<file path="config.mk">
export PLATFORM = ihp-sg13g2
export DESIGN_NAME = dac_channel_scheduler
export DESIGN_NICKNAME = d
export VERILOG_FILES = /design/src/rtl/dac_channel_scheduler.sv
export SDC_FILE = /design/constraint.sdc
export NUM_CORES = 1
export LEC_CHECK = 0
export BUFFER_PORTS_ARGS = -buffer_cell sg13g2_buf_2
export CORE_MARGIN = 25
export CORE_UTILIZATION = 40
export DETAILED_ROUTE_END_ITERATION = 10
export PLACE_DENSITY_LB_ADDON = 0.15
export SLEW_MARGIN = 15
export SYNTH_ARGS = -nofsm -noshare
export SYNTH_HDL_FRONTEND = slang
export SYNTH_SLANG_ARGS = --single-unit
</file>
<file path="constraint.sdc">
create_clock -name clk -period 1.77 [get_ports clk]
set_input_delay 0.2655 -clock clk [delete_from_list [all_inputs] [get_ports clk]]
set_output_delay 0.2655 -clock clk [all_outputs]
set_load 0.02 [all_outputs]
</file>
<file path="src/rtl/dac_channel_scheduler.sv">
// Multi-channel DAC link scheduler: arbitrates NCH sample requesters and shifts one
// 32-bit command frame per grant over SPI. Define DAC_SCHED_FIXED_PRIO_EN for fixed priority.
//
// state | meaning
// IDLE  | link free, requests sampled, winner granted and latched
// SHIFT | dac_cs low, frame shifted MSB-first
// GAP   | dac_cs high for GAP_CYC cycles before next arbitration
module dac_channel_scheduler #(
    parameter int         NCH      = 4,
    parameter int         SCK_HALF = 2,
    parameter int         GAP_CYC  = 4,
    parameter logic [3:0] CMD      = 4'b0011
) (
    input  logic              clk,
    input  logic              rst,
    input  logic [NCH-1:0]    req,
    input  logic [12*NCH-1:0] sample,
    output logic [NCH-1:0]    grant,
    output logic              busy,
    output logic              frame_done,
    output logic              spi_mosi,
    output logic              spi_sck,
    output logic              dac_cs,
    output logic              dac_clr
);

    localparam int HW = (SCK_HALF > 1) ? $clog2(SCK_HALF) : 1;
    localparam int GW = (GAP_CYC > 1) ? $clog2(GAP_CYC) : 1;
    localparam logic [HW-1:0] HALF_LD = HW'(SCK_HALF - 1);
    localparam logic [GW-1:0] GAP_LD  = GW'(GAP_CYC - 1);

    typedef enum logic [1:0] {IDLE, SHIFT, GAP} state_t;

    state_t          state;
    logic [1:0]      ptr;
    logic [31:0]     frame;
    logic [4:0]      bit_cnt;
    logic [HW-1:0]   half_cnt;
    logic            phase_high;
    logic [GW-1:0]   gap_cnt;

    logic [3:0]      req_ext;
    logic [1:0]      win_idx;
    logic            win_vld;
    logic [11:0]     win_sample;
    logic [31:0]     win_frame;
    logic [4:0]      nxt_bit;

    assign req_ext = 4'(req);
    assign nxt_bit = bit_cnt - 5'd1;

    always_comb begin
        win_idx    = 2'd0;
        win_vld    = 1'b0;
        win_sample = 12'h000;
`ifdef DAC_SCHED_FIXED_PRIO_EN
        for (int i = 3; i >= 0; i--) begin
            if (req_ext[i]) begin
                win_vld = 1'b1;
                win_idx = 2'(i);
            end
        end
`else
        // Rotating search starting at ptr, wrapping at NCH-1.
        for (int i = 0; i < NCH; i++) begin
            logic [2:0] cand;
            cand = 3'(ptr) + 3'(i);
            if (cand >= 3'(NCH)) cand = cand - 3'(NCH);
            if (!win_vld && req_ext[cand[1:0]]) begin
                win_vld = 1'b1;
                win_idx = cand[1:0];
            end
        end
`endif
        for (int i = 0; i < NCH; i++) begin
            if (win_idx == 2'(i)) win_sample = sample[12*i +: 12];
        end
        win_frame = {8'h00, CMD, 2'b00, win_idx, win_sample, 4'h0};
    end

    always_ff @(posedge clk) begin
        if (!rst) begin
            state      <= IDLE;
            ptr        <= 2'd0;
            frame      <= 32'h0;
            bit_cnt    <= 5'd0;
            half_cnt   <= '0;
            phase_high <= 1'b0;
            gap_cnt    <= '0;
            grant      <= '0;
            busy       <= 1'b0;
            frame_done <= 1'b0;
            spi_mosi   <= 1'b0;
            spi_sck    <= 1'b0;
            dac_cs     <= 1'b1;
            dac_clr    <= 1'b0;
        end else begin
            dac_clr    <= 1'b1;
            grant      <= '0;
            frame_done <= 1'b0;
            case (state)
                IDLE: begin
                    if (win_vld) begin
                        grant      <= NCH'(1) << win_idx;
                        frame      <= win_frame;
                        busy       <= 1'b1;
                        dac_cs     <= 1'b0;
                        spi_sck    <= 1'b0;
                        spi_mosi   <= win_frame[31];
                        bit_cnt    <= 5'd31;
                        half_cnt   <= HALF_LD;
                        phase_high <= 1'b0;
                        ptr        <= (win_idx == 2'(NCH - 1)) ? 2'd0 : win_idx + 2'd1;
                        state      <= SHIFT;
                    end
                end
                SHIFT: begin
                    if (half_cnt != '0) begin
                        half_cnt <= half_cnt - 1'b1;
                    end else begin
                        half_cnt <= HALF_LD;
                        if (!phase_high) begin
                            spi_sck    <= 1'b1;
                            phase_high <= 1'b1;
                        end else if (bit_cnt == 5'd0) begin
                            dac_cs     <= 1'b1;
                            spi_sck    <= 1'b0;
                            spi_mosi   <= 1'b0;
                            frame_done <= 1'b1;
                            gap_cnt    <= GAP_LD;
                            state      <= GAP;
                        end else begin
                            // mosi only moves on the falling sck edge
                            spi_sck    <= 1'b0;
                            phase_high <= 1'b0;
                            bit_cnt    <= nxt_bit;
                            spi_mosi   <= frame[nxt_bit];
                        end
                    end
                end
                GAP: begin
                    if (gap_cnt == '0) begin
                        busy  <= 1'b0;
                        state <= IDLE;
                    end else begin
                        gap_cnt <= gap_cnt - 1'b1;
                    end
                end
                default: state <= IDLE;
            endcase
        end
    end

endmodule
</file>
==> results of run 1 <==
-- registers in the layout (all words and copies together), names as in the netlist --
signal and flops:
frame_done 1, dac_clr 1, grant 4, state 2
phase_high 1, half_cnt 1, spi_mosi 1, ptr 2
dac_cs 1, frame 15, bit_cnt 5, spi_sck 1
gap_cnt 2, busy 1
-- worst paths after layout --
path / start / endpoint / slack, ns / depth (start not counted)
max reg2reg: ptr[0] / frame[11] / 0.42 / 8
min reg2reg: bit_cnt[1] / bit_cnt[1] / 0.28 / 2
min: rst / dac_cs / 0.20 / 2
max: ptr[0] / frame[11] / 0.42 / 8
-- power groups by stage --
stage	Combinational, W	Sequential, W	Clock [W]
5_1_grt	0.000416	0.00129	0.000431
2_1_floorplan	0.000264	0.00129	0
3_5_place_dp	0.000367	0.00130	0
6_report	0.000368	0.00129	0.000380
3_3_place_gp	0.000366	0.00130	0
4_1_cts	0.000369	0.00129	0.000393
-- cell type report --
class / count / area, um2 / area share
Clock buffer: 9 / 130.6 / 0.02447
Tie cell: 38 / 275.8 / 0.05167
Timing Repair Buffer: 87 / 771.1 / 0.1445
Multi-Input combinational cell: 206 / 2150 / 0.4028
Clock inverter: 2 / 10.89 / 0.002039
Inverter: 25 / 137.9 / 0.02583
Sequential cell: 38 / 1862 / 0.3487
-- placed cells by master (no fill, tap or decap), types with 2 or more instances in the layout --
cell type  count
mux2_1         3
buf_1         21
nand3_1        6
nor3_1         5
a21o_1         3
nor3_2         3
nor2_1        16
nand3b_1       2
and2_1         4
and3_1        13
inv_1         26
dfrbpq_1      38
tiehi         38
or3_1          2
nand2_2        2
o21ai_1       39
or2_1          2
nor2b_1        8
nand2_1       13
buf_4         10
nand2b_1       8
nor4_2         2
a22oi_1        2
a221oi_1      20
buf_2         64
nand4_1        3
a21oi_1       41
-- worst max-delay path, stage by stage, from the launching register on --
cell and delay, ns:
dfrbpq_1 0.23, nand2b_1 0.13, nand4_1 0.14, buf_1 0.17
buf_4 0.13, buf_1 0.12, and3_1 0.11, o21ai_1 0.12
a21oi_1 0.08
-- cells by family (layout without fill, tap and decap cells) --
family                 Yosys count  count (layout)  share of synthesized area
buffers and inverters           46             123                    0.08660
other                            1              38                   0.001650
AO/OA/AOI/OAI                  107             107                     0.2511
multiplexers                     4               4                    0.02103
flip-flops                      38              38                     0.4231
XOR/XNOR                         2               2                   0.006598
AND/OR/NAND/NOR                 93              93                     0.2099
-- layer usage --
layer | vias to the layer above | part of all wire | global-route usage
Metal5 | - | 0 | 0
Metal4 | 0 | 0.012 | 0
Metal3 | 30 | 0.47 | 0.09044
Metal2 | 1009 | 0.52 | 0.1306
Metal1 | 1259 | - | -
-- metrics by stage --
step / hold slack [ns] / setup slack [ns]
finish: 0.2012 / 0.4226
floorplan: 0.2786 / 0.7517
global placement: 0.2751 / 0.3594
detailed placement: 0.2747 / 0.3322
CTS: 0.1993 / 0.4281
global route: 0.1843 / 0.2808
==> impl_table.tex, run 1 <==
\begin{tabular}{lr}
\hline
Metric & Value \\
\hline
\multicolumn{2}{l}{\textbf{Run status}} \\
\quad Run status & completed \\
\multicolumn{2}{l}{\textbf{Cells and area}} \\
\quad Post-route non-filler standard cell count & about 410 \\
\quad Fraction of final layout cells sized beyond drive strength 1 & 0.2173 \\
\quad Fill cells & $\sim$650 \\
\quad Final cell area excluding filler cells & between 5000 and 6000 um2 \\
\quad N\_diodes & 0 \\
\quad Share of the core filled with cells & 0.5021 \\
\quad Final \#Nets & between 400 and 500 \\
\quad Synth-to-Final Area Change & 21.32\% \\
\multicolumn{2}{l}{\textbf{Detailed routing}} \\
\quad Count of TritonRoute iterations in the first routing pass & 4 \\
\quad Starting DRT DRC Count & between 100 and 150 \\
\quad Overall routed net length & between 9 and 10 mm \\
\quad Final antenna-violating net count & 0 \\
\quad Sum of Metal3 wire segment lengths after detailed routing & about 4.4 mm \\
\quad Routed wire per std cell & 23.07 um \\
\quad DRC violations left & 0 \\
\quad Via count of the routed design & between 2000 and 2500 \\
\quad Vias per Instance & between 5 and 6 \\
\quad Metal4 WL post-DR & 110 um \\
\quad Sum of routed wire segments on Metal2 & slightly below 5 mm \\
\multicolumn{2}{l}{\textbf{CTS}} \\
\quad Max Root-Sink Buffers & 2 \\
\quad H-tree level count & 3 \\
\quad Clock-pin slew reported for the worst setup and hold paths after clock tree synthesis & 0.04 ns \\
\quad Clock tree sinks & 38 \\
\quad Post-CTS setup buffer count & 0 \\
\quad TritonCTS buffer count & 9 \\
\quad Buffer type at the clock tree root & buf\_4 \\
\quad Post-cts resize count & 0 \\
\quad Clock Latency Late Sink & between 0.2 and 0.25 ns \\
\quad Total of hold buffers inserted after clock tree synthesis & 0 \\
\quad CTS tree & built \\
\multicolumn{2}{l}{\textbf{STA}} \\
\quad Minimum clock period after layout & around 1.3 ns \\
\quad Worst Tran Pin Value & about 0.39 ns \\
\quad Worst relative slew slack & 0.8437 \\
\quad Fin crit share & 0.7612 \\
\quad Finish-stage setup viols & 0 \\
\quad RSZ-0062 raised after global routing & no \\
\quad Fin Clk Skew & slightly below 0.004 ns \\
\quad Fmax & around 740 MHz \\
\quad Number of max-fanout violations in the final report & 0 \\
\quad Number of max-slew violations in the final report & 0 \\
\quad Accumulated negative setup slack & 0 ns \\
\quad Final number of hold-violating endpoints & 0 \\
\multicolumn{2}{l}{\textbf{Floorplan}} \\
\quad Starting density of the core & 0.4139 \\
\quad Tap Cells & 0 \\
\quad Cell row count & 27 \\
\quad Chip width & between 150 and 200 um \\
\quad Core region area & 10630 um2 \\
\quad Die H & roughly 150 um \\
\quad Ports placed on the boundary & 64 \\
\quad Die ar. & 23990 um2 \\
\multicolumn{2}{l}{\textbf{Synth}} \\
\quad Portion of the post-synthesis area used by sequential elements & 0.4231 \\
\quad Count of synthesis-stage warnings from yosys & 1 \\
\quad Share of Yosys cell area claimed by the top area cell type & 0.4231 \\
\quad Top post-synthesis cells by count & 41 x a21oi\_1, 39 x o21ai\_1, 38 x dfrbpq\_1 \\
\quad FF+latch count, synth & 38 \\
\quad Average footprint of a synthesized cell & roughly 15 um2 \\
\quad Leading cell types by total area after synthesis & dfrbpq\_1 42\%, a21oi\_1 8.5\%, o21ai\_1 8.0\% \\
\quad Post-Syn Instances & approximately 290 \\
\quad Most common flop cell mapped by yosys & dfrbpq\_1 \\
\quad Area of the mapped netlist & roughly 4400 um2 \\
\quad Most frequently used cell type in the post-synthesis netlist & a21oi\_1 \\
\quad Number of distinct library cells after synthesis & 38 \\
\quad Largest area contributor in the synthesized netlist & dfrbpq\_1 \\
\multicolumn{2}{l}{\textbf{Global routing}} \\
\quad GRT overflow & 0 \\
\quad Initial antenna violation count & 0 \\
\quad Number of global-route vias before repair & 2412 \\
\quad GRT Util Overall & 0.05418 \\
\quad Global-route wire length before repair & between 10 and 15 mm \\
\quad Pin count of the biggest net entering global routing & 9 \\
\multicolumn{2}{l}{\textbf{Critical path}} \\
\quad Type of the worst setup path & reg -> reg \\
\quad Type of element launching the critical path & register \\
\quad Critical Path End Type & register \\
\quad Highest fanout seen on the critical path & 8 \\
\quad Required time of the critical path & roughly 1.9 ns \\
\quad Data arrival time of the critical path & roughly 1.5 ns \\
\multicolumn{2}{l}{\textbf{Flow run}} \\
\quad Max-cap violations & 0 \\
\multicolumn{2}{l}{\textbf{Power and ir drop}} \\
\quad Proportion of power drawn by combinational gates & 0.181 \\
\quad Largest vdd supply drop & 0.005544 V \\
\quad Design Power & approximately 0.0020 W \\
\quad Register share of total power & 0.633 \\
\quad Int Power & 0.001600 W \\
\quad Clock share of power & 0.187 \\
\quad Switching power of the nets & 0.0004341 W \\
\quad Switching power share of the total & 0.2133 \\
\quad Leakage power of the design & roughly 350 nW \\
\quad Power per cell area & between 300 and 400 nW/um2 \\
\multicolumn{2}{l}{\textbf{Placed design}} \\
\quad Number of buffers added on ports & 63 \\
\quad RD Place Congestion & between 0.5 and 0.6 \\
\quad Placed Instances & a little under 400 \\
\quad HPWL after detailed placement & about 7.6 mm \\
\quad Post-place instance area & 5196 um2 \\
\multicolumn{2}{l}{\textbf{Hold path}} \\
\quad Hold Path Class & in -> reg \\
\hline
\end{tabular}
Note: power is estimated with default switching activity, not from simulation.
==> inputs of run 2 (changes only) <==
ABC_AREA = 1   (was unset)
clock period = 1.3 ns   (was 1.77 ns; I/O delays follow)
==> run 2 against run 1 <==
  * The run now ends with negative setup slack unresolved
  * Register-to-register slack lost 0.56 ns
  * Total power grew to 3.5 times the previous value
  * Clock skew grew 0.0010 ns
  * Count of clock-buffer cells in the layout is the same
  * Synthesized cell count grew 24%
  * Global-route usage grew 0.96 points
  * Flip-flop and latch count is the same
  * Core utilization grew 8.0 points
  * Sequential power grew 83%
  * Clock power grew 39%
  * Synthesized area grew 3.3%
  * Maximum frequency shrank 6.4%
  * Critical endpoint is now frame[13]
  * Largest cell class unchanged
==> impl_table.tex, run 2 <==
\begin{tabular}{lr}
\hline
Metric & Value \\
\hline
\multicolumn{2}{l}{\textbf{Floorplan}} \\
\quad Cell row count & 27 \\
\quad Ports placed on the boundary & 64 \\
\quad Tap Cells & 0 \\
\quad Die H & between 150 and 200 um \\
\quad Die ar. & around 25000 um2 \\
\quad Chip width & 156.6 um \\
\quad Starting density of the core & 0.4198 \\
\quad Core region area & between 10000 and 15000 um2 \\
\multicolumn{2}{l}{\textbf{Detailed routing}} \\
\quad Final antenna-violating net count & 0 \\
\quad Overall routed net length & around 11 mm \\
\quad Vias per Instance & 5.174 \\
\quad Routed wire per std cell & about 21 um \\
\quad Starting DRT DRC Count & about 150 \\
\quad DRC violations left & 0 \\
\quad Count of TritonRoute iterations in the first routing pass & 5 \\
\quad Via count of the routed design & $\sim$2800 \\
\multicolumn{2}{l}{\textbf{Synth}} \\
\quad Share of Yosys cell area claimed by the top area cell type & 0.4096 \\
\quad Average footprint of a synthesized cell & approximately 13 um2 \\
\quad Fraction of the mapped netlist area in simple logic gates & 0.3777 \\
\quad Number of distinct library cells after synthesis & 25 \\
\quad Count of synthesis-stage warnings from yosys & 1 \\
\quad Post-synthesis compound-gate area fraction & 0.1109 \\
\quad Top post-synthesis cells by count & 55 x nand2\_1, 55 x nand3\_1, 53 x nor2\_1 \\
\quad Area of the mapped netlist & between 4000 and 5000 um2 \\
\quad Most common flop cell mapped by yosys & dfrbpq\_1 \\
\quad Post-synthesis share of cell area spent on xor and xnor gates & 0.01278 \\
\quad Mux share of post-synthesis cell area & 0 \\
\quad FF+latch count, synth & 38 \\
\quad Portion of the post-synthesis area used by sequential elements & 0.4096 \\
\quad Dominant combinational cell family by area after synthesis & simple AND/OR/NAND/NOR gates \\
\quad Leading cell types by total area after synthesis & dfrbpq\_1 41\%, nand3\_1 11\%, nand2\_1 8.8\% \\
\quad Largest area contributor in the synthesized netlist & dfrbpq\_1 \\
\quad Post-Syn Instances & approximately 360 \\
\multicolumn{2}{l}{\textbf{CTS}} \\
\quad Buffer type at the clock tree root & buf\_4 \\
\quad TritonCTS buffer count & 9 \\
\quad Clock-pin slew reported for the worst setup and hold paths after clock tree synthesis & around 0.040 ns \\
\quad Clock tree sinks & 38 \\
\quad Max Root-Sink Buffers & 2 \\
\quad CTS tree & built \\
\quad Clock Latency Late Sink & 0.22 ns \\
\quad Total of hold buffers inserted after clock tree synthesis & 0 \\
\quad H-tree level count & 3 \\
\multicolumn{2}{l}{\textbf{Power and ir drop}} \\
\quad Leakage power of the design & around 300 nW \\
\quad Power per cell area & $\sim$1100 nW/um2 \\
\quad Switching power share of the total & 0.3837 \\
\quad Int Power & between 0.004 and 0.005 W \\
\quad Register share of total power & 0.329 \\
\quad Largest vdd supply drop & 0.01082 V \\
\quad Clock share of power & 0.073 \\
\quad Proportion of power drawn by combinational gates & 0.597 \\
\quad Switching power of the nets & around 0.0028 W \\
\multicolumn{2}{l}{\textbf{STA}} \\
\quad Worst relative slew slack & 0.9257 \\
\quad Number of max-slew violations in the final report & 0 \\
\quad Fin crit share & 1.107 \\
\quad Final setup slack of the worst path & -0.1394 ns \\
\quad Fin Clk Skew & approximately 0.0050 ns \\
\quad Minimum clock period after layout & 1.439 ns \\
\quad Final number of hold-violating endpoints & 0 \\
\quad Worst Tran Pin Value & between 0.15 and 0.2 ns \\
\quad Number of max-fanout violations in the final report & 0 \\
\quad Finish-stage setup viols & 27 \\
\quad Fmax & slightly below 700 MHz \\
\quad Worst-case hold slack & 0.1892 ns \\
\quad RSZ-0062 raised after global routing & yes \\
\multicolumn{2}{l}{\textbf{Critical path}} \\
\quad Critical path, cell by cell & buf\_2 > xnor2\_1 > buf\_1 > buf\_1 > nand4\_1 > nand3\_1 > buf\_8 > nor2\_2 > buf\_8 > a21oi\_1 > nor2b\_2 > nor2\_2 \\
\quad Largest stage delay on the critical path & 0.22 ns \\
\quad Reg2reg setup slack & -0.14 ns \\
\quad Critical Path End Type & register \\
\quad Data arrival time of the critical path & 1.55 ns \\
\quad Critical Path Slowest Stage Cell & dfrbpq\_2 \\
\quad Required time of the critical path & about 1.4 ns \\
\quad Highest fanout seen on the critical path & 8 \\
\quad Type of element launching the critical path & register \\
\quad Type of the worst setup path & reg -> reg \\
\multicolumn{2}{l}{\textbf{Cells and area}} \\
\quad Combined flip-flop and latch cell area & about 1900 um2 \\
\quad Most frequent standard cell in the layout excluding fill and tap cells & buf\_2 \\
\quad Fill cells & between 600 and 700 \\
\quad Final \#Nets & 587 \\
\quad Final cell area excluding filler cells & 6305 um2 \\
\quad Largest Register & frame \\
\quad N\_diodes & 0 \\
\quad Area of the multi-input gates & 2478 um2 \\
\quad Synth-to-Final Area Change & 38.72\% \\
\quad Max reg flops & 15 \\
\quad Commonest non-fill, non-tap cells in the layout & 74 x buf\_2, 55 x nand3\_1, 53 x buf\_1 \\
\quad Largest registers in the final layout & frame: 15 flops, bit\_cnt: 5 flops, grant: 4 flops \\
\quad Fraction of final layout cells sized beyond drive strength 1 & 0.2814 \\
\multicolumn{2}{l}{\textbf{Run status}} \\
\quad Run status & finished, violations left \\
\quad Violated checks & negative setup slack \\
\multicolumn{2}{l}{\textbf{Placed design}} \\
\quad RD Place Congestion & 0.5526 \\
\quad HPWL after detailed placement & around 9 mm \\
\quad Post-place instance area & 5801 um2 \\
\quad Number of buffers added on ports & 63 \\
\multicolumn{2}{l}{\textbf{Global routing}} \\
\quad GRT overflow & 0 \\
\quad Initial antenna violation count & 0 \\
\quad GRT Util Overall & 0.06382 \\
\quad Pin count of the biggest net entering global routing & 9 \\
\quad Number of global-route vias before repair & 2812 \\
\quad Global-route wire length before repair & 17.60 mm \\
\multicolumn{2}{l}{\textbf{Flow run}} \\
\quad Max-cap violations & 0 \\
\multicolumn{2}{l}{\textbf{Hold path}} \\
\quad Hold Path Class & in -> reg \\
\hline
\end{tabular}
run 2: changes by cell type after synthesis, sizes merged, moves of 15 or more:
cell	change
a221oi	-20
nand2	+44
o21ai	-15
a21oi	-22
inv	+16
nand3	+49
nor2	+38
run 2: critical path: cells and delay by family, from the launching register on:
family                 cells  cell delay [ns]
buffers and inverters      5             0.47
XOR/XNOR                   1             0.15
AND/OR/NAND/NOR            5             0.43
flip-flops                 1             0.22
AO/OA/AOI/OAI              1             0.08
run 2: cells by family (layout without fill, tap and decap cells):
logic type      count (synthesis)  count (layout)
compound gates                 53              53
xor+xnor                        4               4
buf+inv                        57             191
flops                          38              38
other cells                     1              38
simple gates                  209             209
run 2: per-stage QoR:
stage	utilization	cells	setup TNS [ns]	setup WS, ns	total power [W]
finish	0.5824	533	-2.115	-0.1394	0.007181
global route	0.5824	533	-6.893	-0.2976	0.007782
CTS	0.5698	530	-1.473	-0.1273	0.006959
detailed placement	0.5358	511	-3.988	-0.2365	0.006015
global placement	0.5358	511	-3.344	-0.2302	0.005953
floorplan	-	399	0	0.02732	0.004683
run 2: power groups by stage:
stage	registers, W	clock network [W]	logic, W
6_report	0.00236	0.000527	0.00429
5_1_grt	0.00240	0.000595	0.00478
4_1_cts	0.00236	0.000545	0.00405
3_5_place_dp	0.00238	0	0.00364
3_3_place_gp	0.00237	0	0.00359
2_1_floorplan	0.00238	0	0.00231
run 2: worst paths after layout:
kind	depth (start not counted)	to	from
max	12	frame[13]	ptr[0]
min	3	frame[17]	rst
max reg2reg	12	frame[13]	ptr[0]
min reg2reg	2	busy	busy
run 2: final cells by class:
| type | instances | area share |
|---|---|---|
| clock buffer | 9 | 0.02072 |
| inverter | 41 | 0.03712 |
| tie | 38 | 0.04374 |
| clock inverter | 2 | 0.001727 |
| sequential | 38 | 0.2955 |
| multi-input combinational | 266 | 0.3931 |
| timing repair buffer | 139 | 0.2081 |
run 2: timing repair:
item / 4_1_cts / 5_1_grt
pin swaps: 13 / 14
endpoints found under the setup margin: 32 / 34
resized for setup: 32 / 27
setup buffers: 8 / 3
run 2: per-layer routing:
metal / global-route usage / vias up / wire length [um]
Metal4: 0 / 0 / 203
Metal5: 0 / - / 0
Metal3: 0.08968 / 49 / 4394
Metal1: - / 1524 / -
Metal2: 0.1756 / 1185 / 6523
==> inputs of run 3 (changes only) <==
clock period = 1.67 ns   (was 1.3 ns; I/O delays follow)
==> run 3 against run 2 <==
  * The flow now finishes without violations
  * Global-route usage decreased by 0.31 points
  * Sequential power shrank 22%
  * Register-to-register slack improved by 0.26 ns
  * Total power is 32% lower
  * Count of clock-buffer cells in the layout unchanged
  * Via count is 8.8% lower
  * Combinational power is 39% lower
  * Sequential share of layout area rose by 3.0 points
  * Worst hold slack better by 0.045 ns
  * Critical path depth grew 1
  * Routed wire length decreased by 6.9%
  * Critical endpoint is now frame[4]
  * Largest power group unchanged
  * Highest routed layer unchanged
==> impl_table.tex, run 3 (synthesis results as in run 2) <==
\begin{tabular}{lr}
\hline
Metric & Value \\
\hline
\multicolumn{2}{l}{\textbf{Run status}} \\
\quad Run status & completed \\
\multicolumn{2}{l}{\textbf{Critical path}} \\
\quad Data arrival time of the critical path & $\sim$1.7 ns \\
\quad Worst reg-to-reg path cell count & 13 \\
\quad Startpoint of the worst register-to-register path & ptr[0] \\
\quad Highest fanout seen on the critical path & 8 \\
\quad End of the worst register-to-register path & frame[4] \\
\quad Critical Path End Type & register \\
\quad Required time of the critical path & 1.78 ns \\
\quad Type of the worst setup path & reg -> reg \\
\quad Type of element launching the critical path & register \\
\quad Reg2reg setup slack & 0.12 ns \\
\multicolumn{2}{l}{\textbf{Detailed routing}} \\
\quad Via count of the routed design & $\sim$2500 \\
\quad Overall routed net length & between 10 and 15 mm \\
\quad DRC violations left & 0 \\
\quad Vias per Instance & slightly above 5 \\
\quad Final antenna-violating net count & 0 \\
\quad Starting DRT DRC Count & 138 \\
\quad Routed wire per std cell & between 20 and 25 um \\
\quad Count of TritonRoute iterations in the first routing pass & 4 \\
\multicolumn{2}{l}{\textbf{STA}} \\
\quad Minimum clock period after layout & between 1.5 and 2 ns \\
\quad Fmax & approximately 650 MHz \\
\quad Fin Clk Skew & about 0.0049 ns \\
\quad Finish-stage setup viols & 0 \\
\quad Fin crit share & 0.9270 \\
\quad Accumulated negative setup slack & 0 ns \\
\quad Number of max-fanout violations in the final report & 0 \\
\quad Final number of hold-violating endpoints & 0 \\
\quad Number of max-slew violations in the final report & 0 \\
\quad Worst relative slew slack & 0.9107 \\
\quad Worst Tran Pin Value & $\sim$0.22 ns \\
\multicolumn{2}{l}{\textbf{Cells and area}} \\
\quad Final \#Nets & between 500 and 600 \\
\quad Commonest non-fill, non-tap cells in the layout & 68 x buf\_2, 55 x nand2\_1, 55 x nand3\_1 \\
\quad Synth-to-Final Area Change & 26.11\% \\
\quad Fill cells & 684 \\
\quad Fraction of final layout cells sized beyond drive strength 1 & 0.2073 \\
\quad Largest Register & frame \\
\quad N\_diodes & 0 \\
\quad Most frequent standard cell in the layout excluding fill and tap cells & buf\_2 \\
\quad Max reg flops & 15 \\
\quad Largest registers in the final layout & frame: 15 flops, bit\_cnt: 5 flops, grant: 4 flops \\
\quad Final cell area excluding filler cells & roughly 5700 um2 \\
\multicolumn{2}{l}{\textbf{Placed design}} \\
\quad Post-place instance area & 5467 um2 \\
\quad RD Place Congestion & about 0.54 \\
\quad HPWL after detailed placement & 8.482 mm \\
\quad Number of buffers added on ports & between 60 and 70 \\
\multicolumn{2}{l}{\textbf{Power and ir drop}} \\
\quad Proportion of power drawn by combinational gates & 0.539 \\
\quad Leakage power of the design & 334.7 nW \\
\quad Power per cell area & between 800 and 900 nW/um2 \\
\quad Register share of total power & 0.379 \\
\quad Switching power share of the total & 0.3885 \\
\quad Largest vdd supply drop & between 0.008 and 0.009 V \\
\quad Switching power of the nets & $\sim$0.0019 W \\
\quad Clock share of power & 0.082 \\
\quad Int Power & approximately 0.003 W \\
\multicolumn{2}{l}{\textbf{CTS}} \\
\quad CTS tree & built \\
\quad Clock Latency Late Sink & 0.23 ns \\
\quad Total of hold buffers inserted after clock tree synthesis & 0 \\
\quad Clock-pin slew reported for the worst setup and hold paths after clock tree synthesis & approximately 0.040 ns \\
\quad Buffer type at the clock tree root & buf\_4 \\
\quad TritonCTS buffer count & 9 \\
\quad H-tree level count & 3 \\
\quad Max Root-Sink Buffers & 2 \\
\quad Clock tree sinks & 38 \\
\multicolumn{2}{l}{\textbf{Global routing}} \\
\quad Initial antenna violation count & 0 \\
\quad Global-route wire length before repair & roughly 17 mm \\
\quad GRT Util Overall & 0.06074 \\
\quad GRT overflow & 0 \\
\quad Number of global-route vias before repair & between 2000 and 3000 \\
\quad Pin count of the biggest net entering global routing & 9 \\
\multicolumn{2}{l}{\textbf{Hold path}} \\
\quad Hold Crit Endpoint & frame[6] \\
\quad Startpoint of the lowest-slack hold path & rst \\
\quad Worst hold path stage count & 3 \\
\quad Hold Path Class & in -> reg \\
\multicolumn{2}{l}{\textbf{Floorplan}} \\
\quad Die H & between 150 and 200 um \\
\quad Cell row count & 27 \\
\quad Core region area & about 11000 um2 \\
\quad Die ar. & around 25000 um2 \\
\quad Starting density of the core & 0.4198 \\
\quad Tap Cells & 0 \\
\quad Ports placed on the boundary & between 60 and 70 \\
\quad Chip width & $\sim$160 um \\
\multicolumn{2}{l}{\textbf{Flow run}} \\
\quad Max-cap violations & 0 \\
\hline
\end{tabular}
==> run 3: changes by cell type in the layout (fill, tap and decap cells not counted), sizes merged <==
cell | previous run | this run
buf | 148 | 107
==> run 3: metal layers <==
| layer | wire, um | vias up | part of all wire | track usage |
|---|---|---|---|---|
| Metal4 | 133 | 0 | 0.013 | 0.0005635 |
| Metal1 | - | 1435 | - | - |
| Metal3 | 4136 | 23 | 0.40 | 0.08708 |
| Metal2 | 6084 | 1058 | 0.59 | 0.1644 |
| Metal5 | 0 | - | 0 | 0 |
==> run 3: how the worst max path moves through the flow <==
stage | from | to | slack, ns | cells after the start
2_1_floorplan | ptr[0] | frame[10] | 0.40 | 12
4_1_cts | ptr[0] | frame[15] | 0.008 | 11
5_1_grt | ptr[0] | frame[6] | -0.01 | 10
3_3_place_gp | ptr[0] | frame[4] | 0.05 | 12
3_5_place_dp | ptr[0] | frame[15] | -0.03 | 11
6_report | ptr[0] | frame[4] | 0.12 | 13
==> run 3: power by group through the flow <==
stage                     Combinational (W)  Sequential (W)  Clock, W
final                               0.00263         0.00185  0.000400
after global routing                0.00298         0.00188  0.000459
after CTS                           0.00251         0.00185  0.000413
after detailed placement            0.00249         0.00186         0
after global placement              0.00244         0.00186         0
after floorplan                     0.00179         0.00185         0
==> run 3: critical path, cell delays in order, from the launching register on <==
cell      delay [ns]
dfrbpq_2        0.23
buf_4           0.13
xnor2_1         0.14
nand2_1         0.08
nand2_1         0.07
nand2_1         0.09
nand3_1         0.07
nand2_2         0.12
buf_2           0.14
buf_2           0.11
nand3_1         0.05
nand3_1         0.09
nor2b_1         0.07
nor2_1          0.04
==> run 3: area by class of cell <==
cell class | count | area (um2) | area share
timing repair buffer | 98 | 898.1 | 0.1567
inverter | 41 | 228.6 | 0.03989
sequential | 38 | 1863 | 0.3251
tie | 38 | 275.8 | 0.04812
clock buffer | 9 | 130.6 | 0.02279
multi-input combinational | 266 | 2324 | 0.4055
clock inverter | 2 | 10.89 | 0.001899
==> run 3: through the flow <==
stage,hold slack [ns],cells,worst slack [ns],power (W),utilization
after CTS,0.2330,484,0.007689,0.004775,0.5189
after global placement,0.2831,472,0.04507,0.004300,0.5049
after global routing,0.2292,492,-0.01239,0.005318,0.5294
after detailed placement,0.2884,472,-0.03398,0.004348,0.5049
after floorplan,0.2730,399,0.3973,0.003646,-
final,0.2344,492,0.1219,0.004879,0.5294
==> run 3: timing repair <==
item	4_1_cts	5_1_grt
gates cloned	0	0
resized for setup	1	12
pin swaps	0	6
setup buffers	1	8
endpoints found under the setup margin	10	24
